<file path="src/rtl/adder_part_sched.sv">
// Round-robin scheduler sharing one approximate adder slice among NREQ requesters.
// Optional error monitor enabled by defining ADDER_ERRMON_EN.
module adder_part_sched #(
    parameter int NREQ  = 4,
    parameter int IN_W  = 11,
    parameter int OUT_W = 7,
    parameter int IDW   = 2
) (
    input  logic                 clk,
    input  logic                 rst,
    input  logic [NREQ-1:0]      req_valid,
    input  logic [NREQ*IN_W-1:0] req_data,
    output logic [NREQ-1:0]      req_ready,
    output logic                 rsp_valid,
    input  logic                 rsp_ready,
    output logic [OUT_W-1:0]     rsp_data,
    output logic [IDW-1:0]       rsp_id,
    output logic [IN_W-1:0]      dp_in,
    input  logic [OUT_W-1:0]     dp_out,
`ifdef ADDER_ERRMON_EN
    input  logic                 err_clr,
    output logic [15:0]          err_cnt,
    output logic [OUT_W-1:0]     err_max,
`endif
    output logic                 busy
);

    localparam int OPW = (IN_W - 1) / 2;

    logic             s1_v_q, s1_v_d;
    logic             s2_v_q, s2_v_d;
    logic [IDW-1:0]   rr_ptr_q, rr_ptr_d;
    logic [IN_W-1:0]  dp_in_q, dp_in_d;
    logic [IDW-1:0]   id1_q, id1_d;
    logic [OUT_W-1:0] rsp_data_q, rsp_data_d;
    logic [IDW-1:0]   rsp_id_q, rsp_id_d;

    logic             adv1, adv2;
    logic             win_found;
    logic [IDW-1:0]   win_id;
    logic             accept;

    assign adv2 = ~s2_v_q | rsp_ready;
    assign adv1 = ~s1_v_q | adv2;

    // Scan from rr_ptr upward, wrapping at NREQ
    always_comb begin
        win_found = 1'b0;
        win_id    = '0;
        for (int k = 0; k < NREQ; k++) begin
            int idx;
            idx = int'(rr_ptr_q) + k;
            if (idx >= NREQ) idx = idx - NREQ;
            if (!win_found && req_valid[idx]) begin
                win_found = 1'b1;
                win_id    = IDW'(idx);
            end
        end
    end

    assign accept = win_found & adv1 & ~rst;

    always_comb begin
        req_ready = '0;
        if (accept) req_ready[win_id] = 1'b1;
    end

    always_comb begin
        s1_v_d     = s1_v_q;
        s2_v_d     = s2_v_q;
        rr_ptr_d   = rr_ptr_q;
        dp_in_d    = dp_in_q;
        id1_d      = id1_q;
        rsp_data_d = rsp_data_q;
        rsp_id_d   = rsp_id_q;
        if (accept) begin
            dp_in_d  = req_data[win_id*IN_W +: IN_W];
            id1_d    = win_id;
            s1_v_d   = 1'b1;
            rr_ptr_d = (win_id == IDW'(NREQ - 1)) ? '0 : win_id + 1'b1;
        end else if (adv1) begin
            s1_v_d = 1'b0;
        end
        if (adv2) begin
            s2_v_d = s1_v_q;
            if (s1_v_q) begin
                rsp_data_d = dp_out;
                rsp_id_d   = id1_q;
            end
        end
    end

    always_ff @(posedge clk) begin
        if (rst) begin
            s1_v_q     <= 1'b0;
            s2_v_q     <= 1'b0;
            rr_ptr_q   <= '0;
            dp_in_q    <= '0;
            id1_q      <= '0;
            rsp_data_q <= '0;
            rsp_id_q   <= '0;
        end else begin
            s1_v_q     <= s1_v_d;
            s2_v_q     <= s2_v_d;
            rr_ptr_q   <= rr_ptr_d;
            dp_in_q    <= dp_in_d;
            id1_q      <= id1_d;
            rsp_data_q <= rsp_data_d;
            rsp_id_q   <= rsp_id_d;
        end
    end

    assign rsp_valid = s2_v_q;
    assign rsp_data  = rsp_data_q;
    assign rsp_id    = rsp_id_q;
    assign dp_in     = dp_in_q;
    assign busy      = s1_v_q | s2_v_q;

`ifdef ADDER_ERRMON_EN
    logic [15:0]      err_cnt_q, err_cnt_d;
    logic [OUT_W-1:0] err_max_q, err_max_d;
    logic [OPW:0]     sum;
    logic [OUT_W-1:0] exact;
    logic [OUT_W-1:0] diff;

    // Reference sum of the operands currently driving the slice
    always_comb begin
        sum   = {1'b0, dp_in_q[2*OPW -: OPW]} + {1'b0, dp_in_q[OPW -: OPW]}
              + {{OPW{1'b0}}, dp_in_q[0]};
        exact = OUT_W'(sum);
        diff  = (dp_out >= exact) ? dp_out - exact : exact - dp_out;
    end

    always_comb begin
        err_cnt_d = err_cnt_q;
        err_max_d = err_max_q;
        if (err_clr) begin
            err_cnt_d = '0;
            err_max_d = '0;
        end else if (adv2 && s1_v_q && dp_out != exact) begin
            if (err_cnt_q != 16'hFFFF) err_cnt_d = err_cnt_q + 16'd1;
            if (diff > err_max_q) err_max_d = diff;
        end
    end

    always_ff @(posedge clk) begin
        if (rst) begin
            err_cnt_q <= '0;
            err_max_q <= '0;
        end else begin
            err_cnt_q <= err_cnt_d;
            err_max_q <= err_max_d;
        end
    end

    assign err_cnt = err_cnt_q;
    assign err_max = err_max_q;
`endif

endmodule

</file>
<file path="config.mk">
export PLATFORM = asap7
export DESIGN_NAME = adder_part_sched
export DESIGN_NICKNAME = d
export VERILOG_FILES = /design/src/rtl/adder_part_sched.sv
export SDC_FILE = /design/constraint.sdc
export NUM_CORES = 1
export LEC_CHECK = 0
export BUFFER_PORTS_ARGS = -buffer_cell BUFx2_ASAP7_75t_R
export CAP_MARGIN = 20
export CORE_MARGIN = 1
export CORE_UTILIZATION = 50
export CORNER = TC
export CTS_CLUSTER_SIZE = 16
export DETAILED_ROUTE_END_ITERATION = 7
export GPL_TIMING_DRIVEN = 0
export MAX_ROUTING_LAYER = M5
export PLACE_DENSITY_LB_ADDON = 0.05
export SYNTH_ARGS = -nofsm -noshare
export SYNTH_HDL_FRONTEND = slang
export SYNTH_SLANG_ARGS = --single-unit
</file>
<file path="constraint.sdc">
# times in ps, capacitances in fF
create_clock -name clk -period 693 [get_ports clk]
set_clock_uncertainty 5 [all_clocks]
set_input_delay 34.65 -clock clk [delete_from_list [all_inputs] [get_ports clk]]
set_output_delay 34.65 -clock clk [all_outputs]
set_load 2 [all_outputs]
</file>
**Word level (Yosys, flattened, before mapping)**

Index checks and enable logic that the tools add are counted.
Widths: inputs -> output; s select.

- Add/sub/neg operators: 8
- $mul: 1
- Order comparisons: 10
- Equality and inequality tests: 1
- Shift-type cells: 1
- Muxes and demuxes: 30
- Bitwise logic cells: 8
- Reduce and logical (&&, ||, !) cells: 9

Operator list:

| operator | number |
|---|---|
| $lt 32x4->1 const B | 4 |
| $mux 32 | 4 |
| $shiftx 44x7->11 | 1 |
| $mux 1 | 15 |
| $sub 3x3->4 const B | 3 |
| $mux 2 | 5 |
| $ge 3x3->1 const B | 3 |
| $bmux 1 s2 | 4 |
| $add 2x2->3 const B | 2 |
| $mul 2x4->6 const B | 1 |
| $logic_and 1x1->1 | 4 |
| $mux 4 | 1 |
| $sub 2x3->4 const B | 1 |
| $add 2x1->3 const B | 1 |
| $ge 2x3->1 const B | 1 |
| $logic_not 1->1 | 3 |
| $lt 2x3->1 const B | 1 |
| $not 1->1 | 3 |
| $or 1x1->1 | 3 |
| $add 2x1->2 const B | 1 |
| $and 1x1->1 | 2 |
| $demux 1 s2 | 1 |
| $eq 2x2->1 const B | 1 |
| $ge 2x1->1 const B | 1 |
| other kinds (2) | 2 |

- Bits in registers: 26
- Bits of input ports: 58
- Output and inout port bits: 26

**Logic depth before layout (Yosys ltp)**

Gate-level depths: netlist of the first run.

- Word-level depth: 20
- Depth in mapped cells: 8
- Depth with buffers taken out: 6

**Worst setup path after synthesis of the first run**

No wires, ideal clock.

- Path type: register to register
- Start: reg rr_ptr_q[1]
- End: reg dp_in_q[0], in the netlist dp_in[0]
- Library setup time: 21.0 ps
- Arrival: 242.3 ps
- Data required time: 667.0 ps
- Setup slack: 424.8 ps
- Stages on the path, launching flop included: 9
- Buffers on the path: 2
- Clock period less this slack: 268.2 ps
- Cell sequence: DFFHQNx1 AND2x2 AO21x1 AOI221x1 BUFx3 BUFx3 NAND2x1 AO32x1 AOI21x1

- Longest elaborated chain between the ends: 17
- Elaborated cells between the ends (all ways): 45
- Those cells by class: add/sub (7); mul (1); order compare (4); shift (1); mux (24); bitwise (2); reduce/logical (6)

Ends and longest elaborated chain:

| item | line | text |
|---|---|---|
| start, declared | 32 | `logic [IDW-1:0] rr_ptr_q, rr_ptr_d;` |
| start signal, assigned | 105 | `rr_ptr_q <= rr_ptr_d;` |
| branches (longest 17 deep; another with $sub 3x3->4) | - |  |
| end signal, assigned | 106 | `dp_in_q <= dp_in_d;` |
| end, declared | 33 | `logic [IN_W-1:0] dp_in_q, dp_in_d;` |

Several ways; the timed one is not identified. The select of a mux whose other input is x is not followed.
A chain may end at the register's enable or synchronous reset.

**Worst setup path after layout of the first run**

- Start: reg rr_ptr_q[1]
- End: out req_ready[3]

- Longest elaborated chain between the ends: 20
- Elaborated cells between the ends (all ways): 49
- Those cells by class: add/sub (7); order compare (6); mux (27); bitwise (2); reduce/logical (7)

Ends and longest elaborated chain:

| item | line | text |
|---|---|---|
| branches (longest 19 deep; another with $sub 3x3->4) | - |  |
| $mux 4 (*) | 65 | `if (accept) req_ready[win_id] = 1'b1;` |
| end, declared | 13 | `output logic [NREQ-1:0] req_ready,` |

Mark *: on every way between the ends. The select of a mux whose other input is x is not followed.

==> results.sh, run 1 <==
export IMPL_fin_nets=355
export IMPL_remaining_drc_errors=0
export IMPL_end_kind="output pin"
export IMPL_clkLatencyLatePin_ps=52
export IMPL_vias=2005
export IMPL_cp_top_family="buffers and inverters"
export IMPL_clk_pin_slew_ps=47
export IMPL_cts_root_buf="BUFx2"
export IMPL_min_period_ps=362
export IMPL_crit_top_cell="BUFx3"
export IMPL_fin_tns_setup_ps=0
export IMPL_ios=84
export IMPL_num_rows=25
export IMPL_ff2ff_setup_slack_ps=397
export IMPL_critPathMaxFanout=10
export IMPL_cts_tree="built"
export IMPL_hold_ws_ps=2.05
export IMPL_synthFlopType="DFFHQNx1"
export IMPL_globalRouteOverflowTotal=0
export IMPL_wl_per_cell_um=1.51
export IMPL_outcome="complete, no violations"
export IMPL_layout_worst_path_cycle_share=0.522
export IMPL_final_area_sq_um=31.6
export IMPL_worstPathCellList="AND2x2 -> AO21x1 -> AOI221x1 -> BUFx3 -> BUFx3 -> AND3x1 -> BUFx2"
export IMPL_max_freq_mhz=2760
export IMPL_cp_start_kind="flop"
export IMPL_setup_violations_final=0
export IMPL_min_delay_start="dp_out[4]"
export IMPL_drive_above_1_share=0.517
export IMPL_required_ps=653
export IMPL_synth_top_area_share=0.324
export IMPL_arrival_ps=322
export IMPL_start_util=0.509
export IMPL_postPlaceCellArea_sq_um=30.9
export IMPL_yosysWarnings=1
export IMPL_drtAntennaViolNets=0
export IMPL_cts_setup_buffers=0
export IMPL_hold_end="rsp_data[4]$_SDFFE_PP0P_"
export IMPL_avgSynthCellArea_sq_um=0.115
export IMPL_slowest_delay_ps=73
export IMPL_syn_to_final_growth_pct=35.2
export IMPL_viasPerCell=5.79
export IMPL_fp_dieArea_sq_um=78.1
export IMPL_clockBufferDepth=2
export IMPL_grt_pass1_vias=2009
export IMPL_ys_ff_latch=26
export IMPL_drtIter0Drc=41
export IMPL_syn_inst=203
export IMPL_cts_buffers=3
export IMPL_hpwl_um=432
export IMPL_slew_headroom=0.823
export IMPL_hold_viol_final=0
export IMPL_dieWidth_um=8.84
export IMPL_power_density_nw_per_um2=4130
export IMPL_slowest_stage="DFFHQNx1"
export IMPL_timing_final_max_slew_violations=0
export IMPL_crit_buf_inv=3
export IMPL_p_leak_uw=0.0252
export IMPL_finalNonFillerCells=346
export IMPL_n_fill_cell=290
export IMPL_preCtsSetupSlack_ps=399
export IMPL_ys_types=26
export IMPL_async_flop_share=0
export IMPL_syn_num_nets=261
export IMPL_grt_use_total=0.108
export IMPL_core_area_sq_um=45.9
export IMPL_ys_seq_area_frac=0.324
export IMPL_place_inst=336
export IMPL_wirelength_um=522
export IMPL_hold_depth=2
export IMPL_io_buffer_count=83
export IMPL_r2r_end="dp_in[3]$_SDFFE_PP0P_"
export IMPL_yosys_top_cells_count="INVx1, NAND2x1, DFFHQNx1, OA211x2, AND2x2"
export IMPL_ir_worst_vdd_uv=1170
export IMPL_drtPass1Iterations=2
export IMPL_yosys_area_top_type="DFFHQNx1"
export IMPL_synth_area_leaders="DFFHQNx1, NAND2x1, OA211x2"
export IMPL_cts_max_level=1
export IMPL_reg2reg_depth=8
export IMPL_layout_setup_ws_ps=331
export IMPL_place_congestion=0.572
export IMPL_cts_sinks=26
export IMPL_r2r_start="rr_ptr_q[1]$_SDFFE_PP0P_"
export IMPL_tightest_slew_ps=56.6
export IMPL_antennaDiodeCount=0
export IMPL_path_depth=7
export IMPL_crit_type="flop to output pin"
export IMPL_hold_path_class="primary input to flop"
export IMPL_grt_pass1_wl_um=841
export IMPL_grt_max_degree=16
export IMPL_synth_most_common_cell="INVx1"
export IMPL_grt_setup_unrepaired="false"
export IMPL_die_y_um=8.84
export IMPL_drv_cap=0
export IMPL_syn_area_sq_um=23.4
## state kept, by name, summed over array words and instances, names as in the netlist
name / flops
rsp_data: 7
rsp_id: 2
rr_ptr_q: 2
rsp_valid: 1
id1_q: 2
dp_in: 11
s1_v_q: 1
## cells by family (layout without fill, tap and decap cells)
group	Yosys count	after routing	synth area share
AND/OR/NAND/NOR	68	68	0.267
AO/OA/AOI/OAI	58	58	0.286
buffers and inverters	50	143	0.116
flip-flops	26	26	0.324
XOR/XNOR	1	1	0.00686
## through the flow
stage | total power, uW | util
finish | 130 | 0.689
global route | 135 | 0.689
CTS | 130 | 0.679
detailed placement | 113 | 0.673
global placement | 113 | 0.673
floorplan | 96.8 | -
## report_power, final
part           switching (uW)  leakage [uW]  total, uW  internal [uW]
logic                    26.3        0.0190       55.2           28.9
registers                3.93       0.00592       56.2           52.2
clock network            13.9      0.000281       19.1           5.15
total                    44.1        0.0252        130           86.3
## metal layers
layer / wire (um) / vias up / share of wire / track usage
M6: 0 / 0 / 0 / -
M7: 0 / - / 0 / -
M1: - / 861 / - / -
M3: 230 / 117 / 0.44 / 0.162
M4: 47 / 47 / 0.090 / 0.0330
M2: 209 / 980 / 0.40 / 0.172
M5: 36 / 0 / 0.069 / 0.0352
## worst max-delay path by stage
stage                                        start                     to  slack, ps
after floorplan           rr_ptr_q[1]$_SDFFE_PP0P_  dp_in[0]$_SDFFE_PP0P_        425
after global placement    rr_ptr_q[1]$_SDFFE_PP0P_           req_ready[3]        399
after detailed placement  rr_ptr_q[1]$_SDFFE_PP0P_           req_ready[3]        399
after CTS                 rr_ptr_q[1]$_SDFFE_PP0P_           req_ready[3]        332
after global routing      rr_ptr_q[1]$_SDFFE_PP0P_           req_ready[3]        320
final                     rr_ptr_q[1]$_SDFFE_PP0P_           req_ready[3]        331
## cell usage in the layout (no fill, tap or decap), drive strengths merged, types with 6 or more instances in the layout
cell type / Yosys / layout
INV: 37 / 38
NOR2: 6 / 6
AOI21: 9 / 9
AO32: 6 / 6
AO21: 12 / 12
OR2: 7 / 7
DFFHQN: 26 / 26
OA211: 16 / 16
BUF: 13 / 105
AND3: 6 / 6
NAND2: 28 / 28
AO221: 6 / 6
AND2: 16 / 16
## cell type report
| cell class | count | area, sq um | share of cell area |
|---|---|---|---|
| inverter | 37 | 1.63 | 0.0516 |
| buffer | 13 | 1.08 | 0.0341 |
| multi-input combinational | 127 | 13.1 | 0.414 |
| tap | 50 | 1.46 | 0.0461 |
| clock inverter | 1 | 0.0729 | 0.00231 |
| sequential | 26 | 7.58 | 0.240 |
| clock buffer | 3 | 0.219 | 0.00692 |
| timing repair buffer | 89 | 6.49 | 0.205 |
## repair_timing
item	in CTS	in global routing
hold buffers	0	6
hold endpoints to repair	0	6
gates resized for setup	0	0
Power figures use the tool's default switching activity.
==> run 2: changes to the inputs <==
--- a/config.mk
+++ b/config.mk
@@ -8,7 +8,7 @@
 export BUFFER_PORTS_ARGS = -buffer_cell BUFx2_ASAP7_75t_R
 export CAP_MARGIN = 20
 export CORE_MARGIN = 1
-export CORE_UTILIZATION = 50
+export CORE_UTILIZATION = 44
 export CORNER = TC
 export CTS_CLUSTER_SIZE = 16
 export DETAILED_ROUTE_END_ITERATION = 7
==> constraint.sdc (replaced) <==
# times in ps, capacitances in fF
create_clock -name clk -period 295 [get_ports clk]
set_clock_uncertainty 5 [all_clocks]
set_input_delay 14.75 -clock clk [delete_from_list [all_inputs] [get_ports clk]]
set_output_delay 14.75 -clock clk [all_outputs]
set_load 2 [all_outputs]
==> run 2 against run 1 <==
  * Sequential share of layout area decreased by 2.8 points
  * Clock power increased by 130%
  * Routed wire length increased by 9.0%
  * Largest power group is now combinational logic
  * Total power increased to 2.5 times the previous value
  * Worst setup slack got worse by 330 ps
  * The flow now finishes with violations (setup timing)
  * Combinational power increased to 2.8 times the previous value
  * Worst hold slack improved by 2.5 ps
==> results.sh, run 2 (same netlist as run 1, synthesis figures left out) <==
export IMPL_end_kind="output pin"
export IMPL_fin_nets=403
export IMPL_slowest_stage="DFFHQNx1"
export IMPL_cts_buffers=3
export IMPL_cts_root_buf="BUFx2"
export IMPL_drtPass1Iterations=4
export IMPL_final_area_sq_um=35.8
export IMPL_wirelength_um=569
export IMPL_violations="setup timing"
export IMPL_remaining_drc_errors=0
export IMPL_tightest_slew_ps=58.8
export IMPL_hold_path_class="primary input to flop"
export IMPL_drv_cap=0
export IMPL_ir_worst_vdd_uv=2290
export IMPL_critPathMaxFanout=5
export IMPL_grt_pass1_vias=2212
export IMPL_power_frac_seq=0.400
export IMPL_place_congestion=0.571
export IMPL_switchingPower_uw=109
export IMPL_slowest_delay_ps=71
export IMPL_grt_max_degree=16
export IMPL_num_rows=26
export IMPL_vias=2232
export IMPL_hpwl_um=421
export IMPL_p_leak_uw=0.0298
export IMPL_drive_above_1_share=0.593
export IMPL_route_m4_wl_um=59
export IMPL_hold_viol_final=0
export IMPL_drtIter0Drc=19
export IMPL_cts_max_level=1
export IMPL_min_period_ps=296
export IMPL_setup_violations_final=2
export IMPL_top_layer="M5"
export IMPL_wl_m2_um=215
export IMPL_max_freq_mhz=3380
export IMPL_crit_type="flop to output pin"
export IMPL_core_area_sq_um=50.8
export IMPL_cp_start_kind="flop"
export IMPL_dieWidth_um=9.29
export IMPL_fin_tns_setup_ps=-1.30
export IMPL_start_util=0.460
export IMPL_grt_use_total=0.109
export IMPL_grt_setup_unrepaired="true"
export IMPL_required_ps=275
export IMPL_outcome="finished with violations"
export IMPL_syn_to_final_growth_pct=53.0
export IMPL_viasPerCell=5.64
export IMPL_final_cell_mix="BUFx2, INVx1, NAND2x1, DFFHQNx1, OA211x2"
export IMPL_layout_setup_ws_ps=-0.738
export IMPL_worstPathCellList="AND2x2 -> AO21x1 -> AO221x2 -> BUFx6f -> AND3x1 -> BUFx3"
export IMPL_power_density_nw_per_um2=9160
export IMPL_n_fill_cell=281
export IMPL_p_int_uw=219
export IMPL_clk_pin_slew_ps=48
export IMPL_io_buffer_count=83
export IMPL_cts_sinks=26
export IMPL_fp_dieArea_sq_um=86.3
export IMPL_layout_worst_path_cycle_share=1.00
export IMPL_grt_pass1_wl_um=948
export IMPL_largest_reg_flops=11
export IMPL_drtAntennaViolNets=0
export IMPL_cts_tree="built"
export IMPL_combPwrFrac=0.463
export IMPL_postPlaceCellArea_sq_um=31.0
export IMPL_arrival_ps=276
export IMPL_p_clk_frac=0.136
export IMPL_cp_top_family="flip-flops"
export IMPL_clockBufferDepth=2
export IMPL_hold_ws_ps=4.53
export IMPL_power_uw=328
export IMPL_wl_per_cell_um=1.44
export IMPL_switching_share=0.332
export IMPL_antennaDiodeCount=0
export IMPL_slew_headroom=0.816
export IMPL_dr_wl_m3_um=257
export IMPL_die_y_um=9.29
export IMPL_clkLatencyLatePin_ps=52
export IMPL_crit_buf_inv=2
export IMPL_layout_commonest_cell="BUFx2"
export IMPL_timing_final_max_slew_violations=0
export IMPL_globalRouteOverflowTotal=0
export IMPL_ios=84
## run 2: cell count changes in the layout (fill, tap and decap cells not counted), sizes merged
cell  previous run  this run
BUF            105       153
## run 2: routing by layer
layer | global-route usage | up-vias
M4 | 0.0314 | 46
M1 | - | 957
M2 | 0.180 | 1095
M3 | 0.162 | 134
M5 | 0.0338 | 0
M7 | - | -
M6 | - | 0
## run 2: layout make-up
| cell class | count | area (sq um) | share of cell area |
|---|---|---|---|
| clock inverters | 1 | 0.0729 | 0.00204 |
| inverters | 37 | 1.68 | 0.0469 |
| flip-flops and latches | 26 | 7.58 | 0.212 |
| plain buffers | 12 | 1.33 | 0.0371 |
| clock buffers | 3 | 0.219 | 0.00611 |
| well taps | 52 | 1.52 | 0.0424 |
| repair buffers | 138 | 10.3 | 0.287 |
| multi-input cells | 127 | 13.1 | 0.367 |
## run 2: final timing paths
path                            depth (start not counted)                     to                     start  slack [ps]
worst min-delay path                                    4    s1_v_q$_SDFFE_PP0P_                 rsp_ready           5
worst min register to register                          1  id1_q[0]$_SDFFE_PP0P_     id1_q[0]$_SDFFE_PP0P_          46
worst max register to register                          8  dp_in[6]$_SDFFE_PP0P_  rr_ptr_q[1]$_SDFFE_PP0P_           6
worst max-delay path                                    6           req_ready[2]  rr_ptr_q[1]$_SDFFE_PP0P_        -0.7
## run 2: worst reg2reg max path: stages (launching register included)
cell and delay [ps]:
DFFHQNx1 71, AND2x2 29, AO21x1 26, AOI221x1 26, BUFx6f 25, BUFx4f 27, AND2x2 25, AO21x1 17
AO221x1 25
## run 2: power groups by stage
stage | clock, uW | combinational, uW | sequential [uW]
floorplan | 0 | 91.7 | 136
global placement | 0 | 129 | 137
detailed placement | 0 | 129 | 137
CTS | 45.0 | 149 | 131
global route | 47.8 | 159 | 132
finish | 44.7 | 152 | 131
## run 2: timing repair
item,4_1_cts,5_1_grt
resized for setup,12,8
setup buffers,8,0
pin swaps,3,3
setup endpoints to repair,4,15
endpoints found under the hold margin,20,0
gates cloned,0,0
hold buffers,47,0
## run 2: stage by stage
step	worst slack, ps	std cells	util
2_1_floorplan	26.8	203	-
3_3_place_gp	9.56	338	0.609
3_5_place_dp	9.40	338	0.609
4_1_cts	0.107	396	0.699
5_1_grt	-10.2	396	0.704
6_report	-0.738	396	0.704
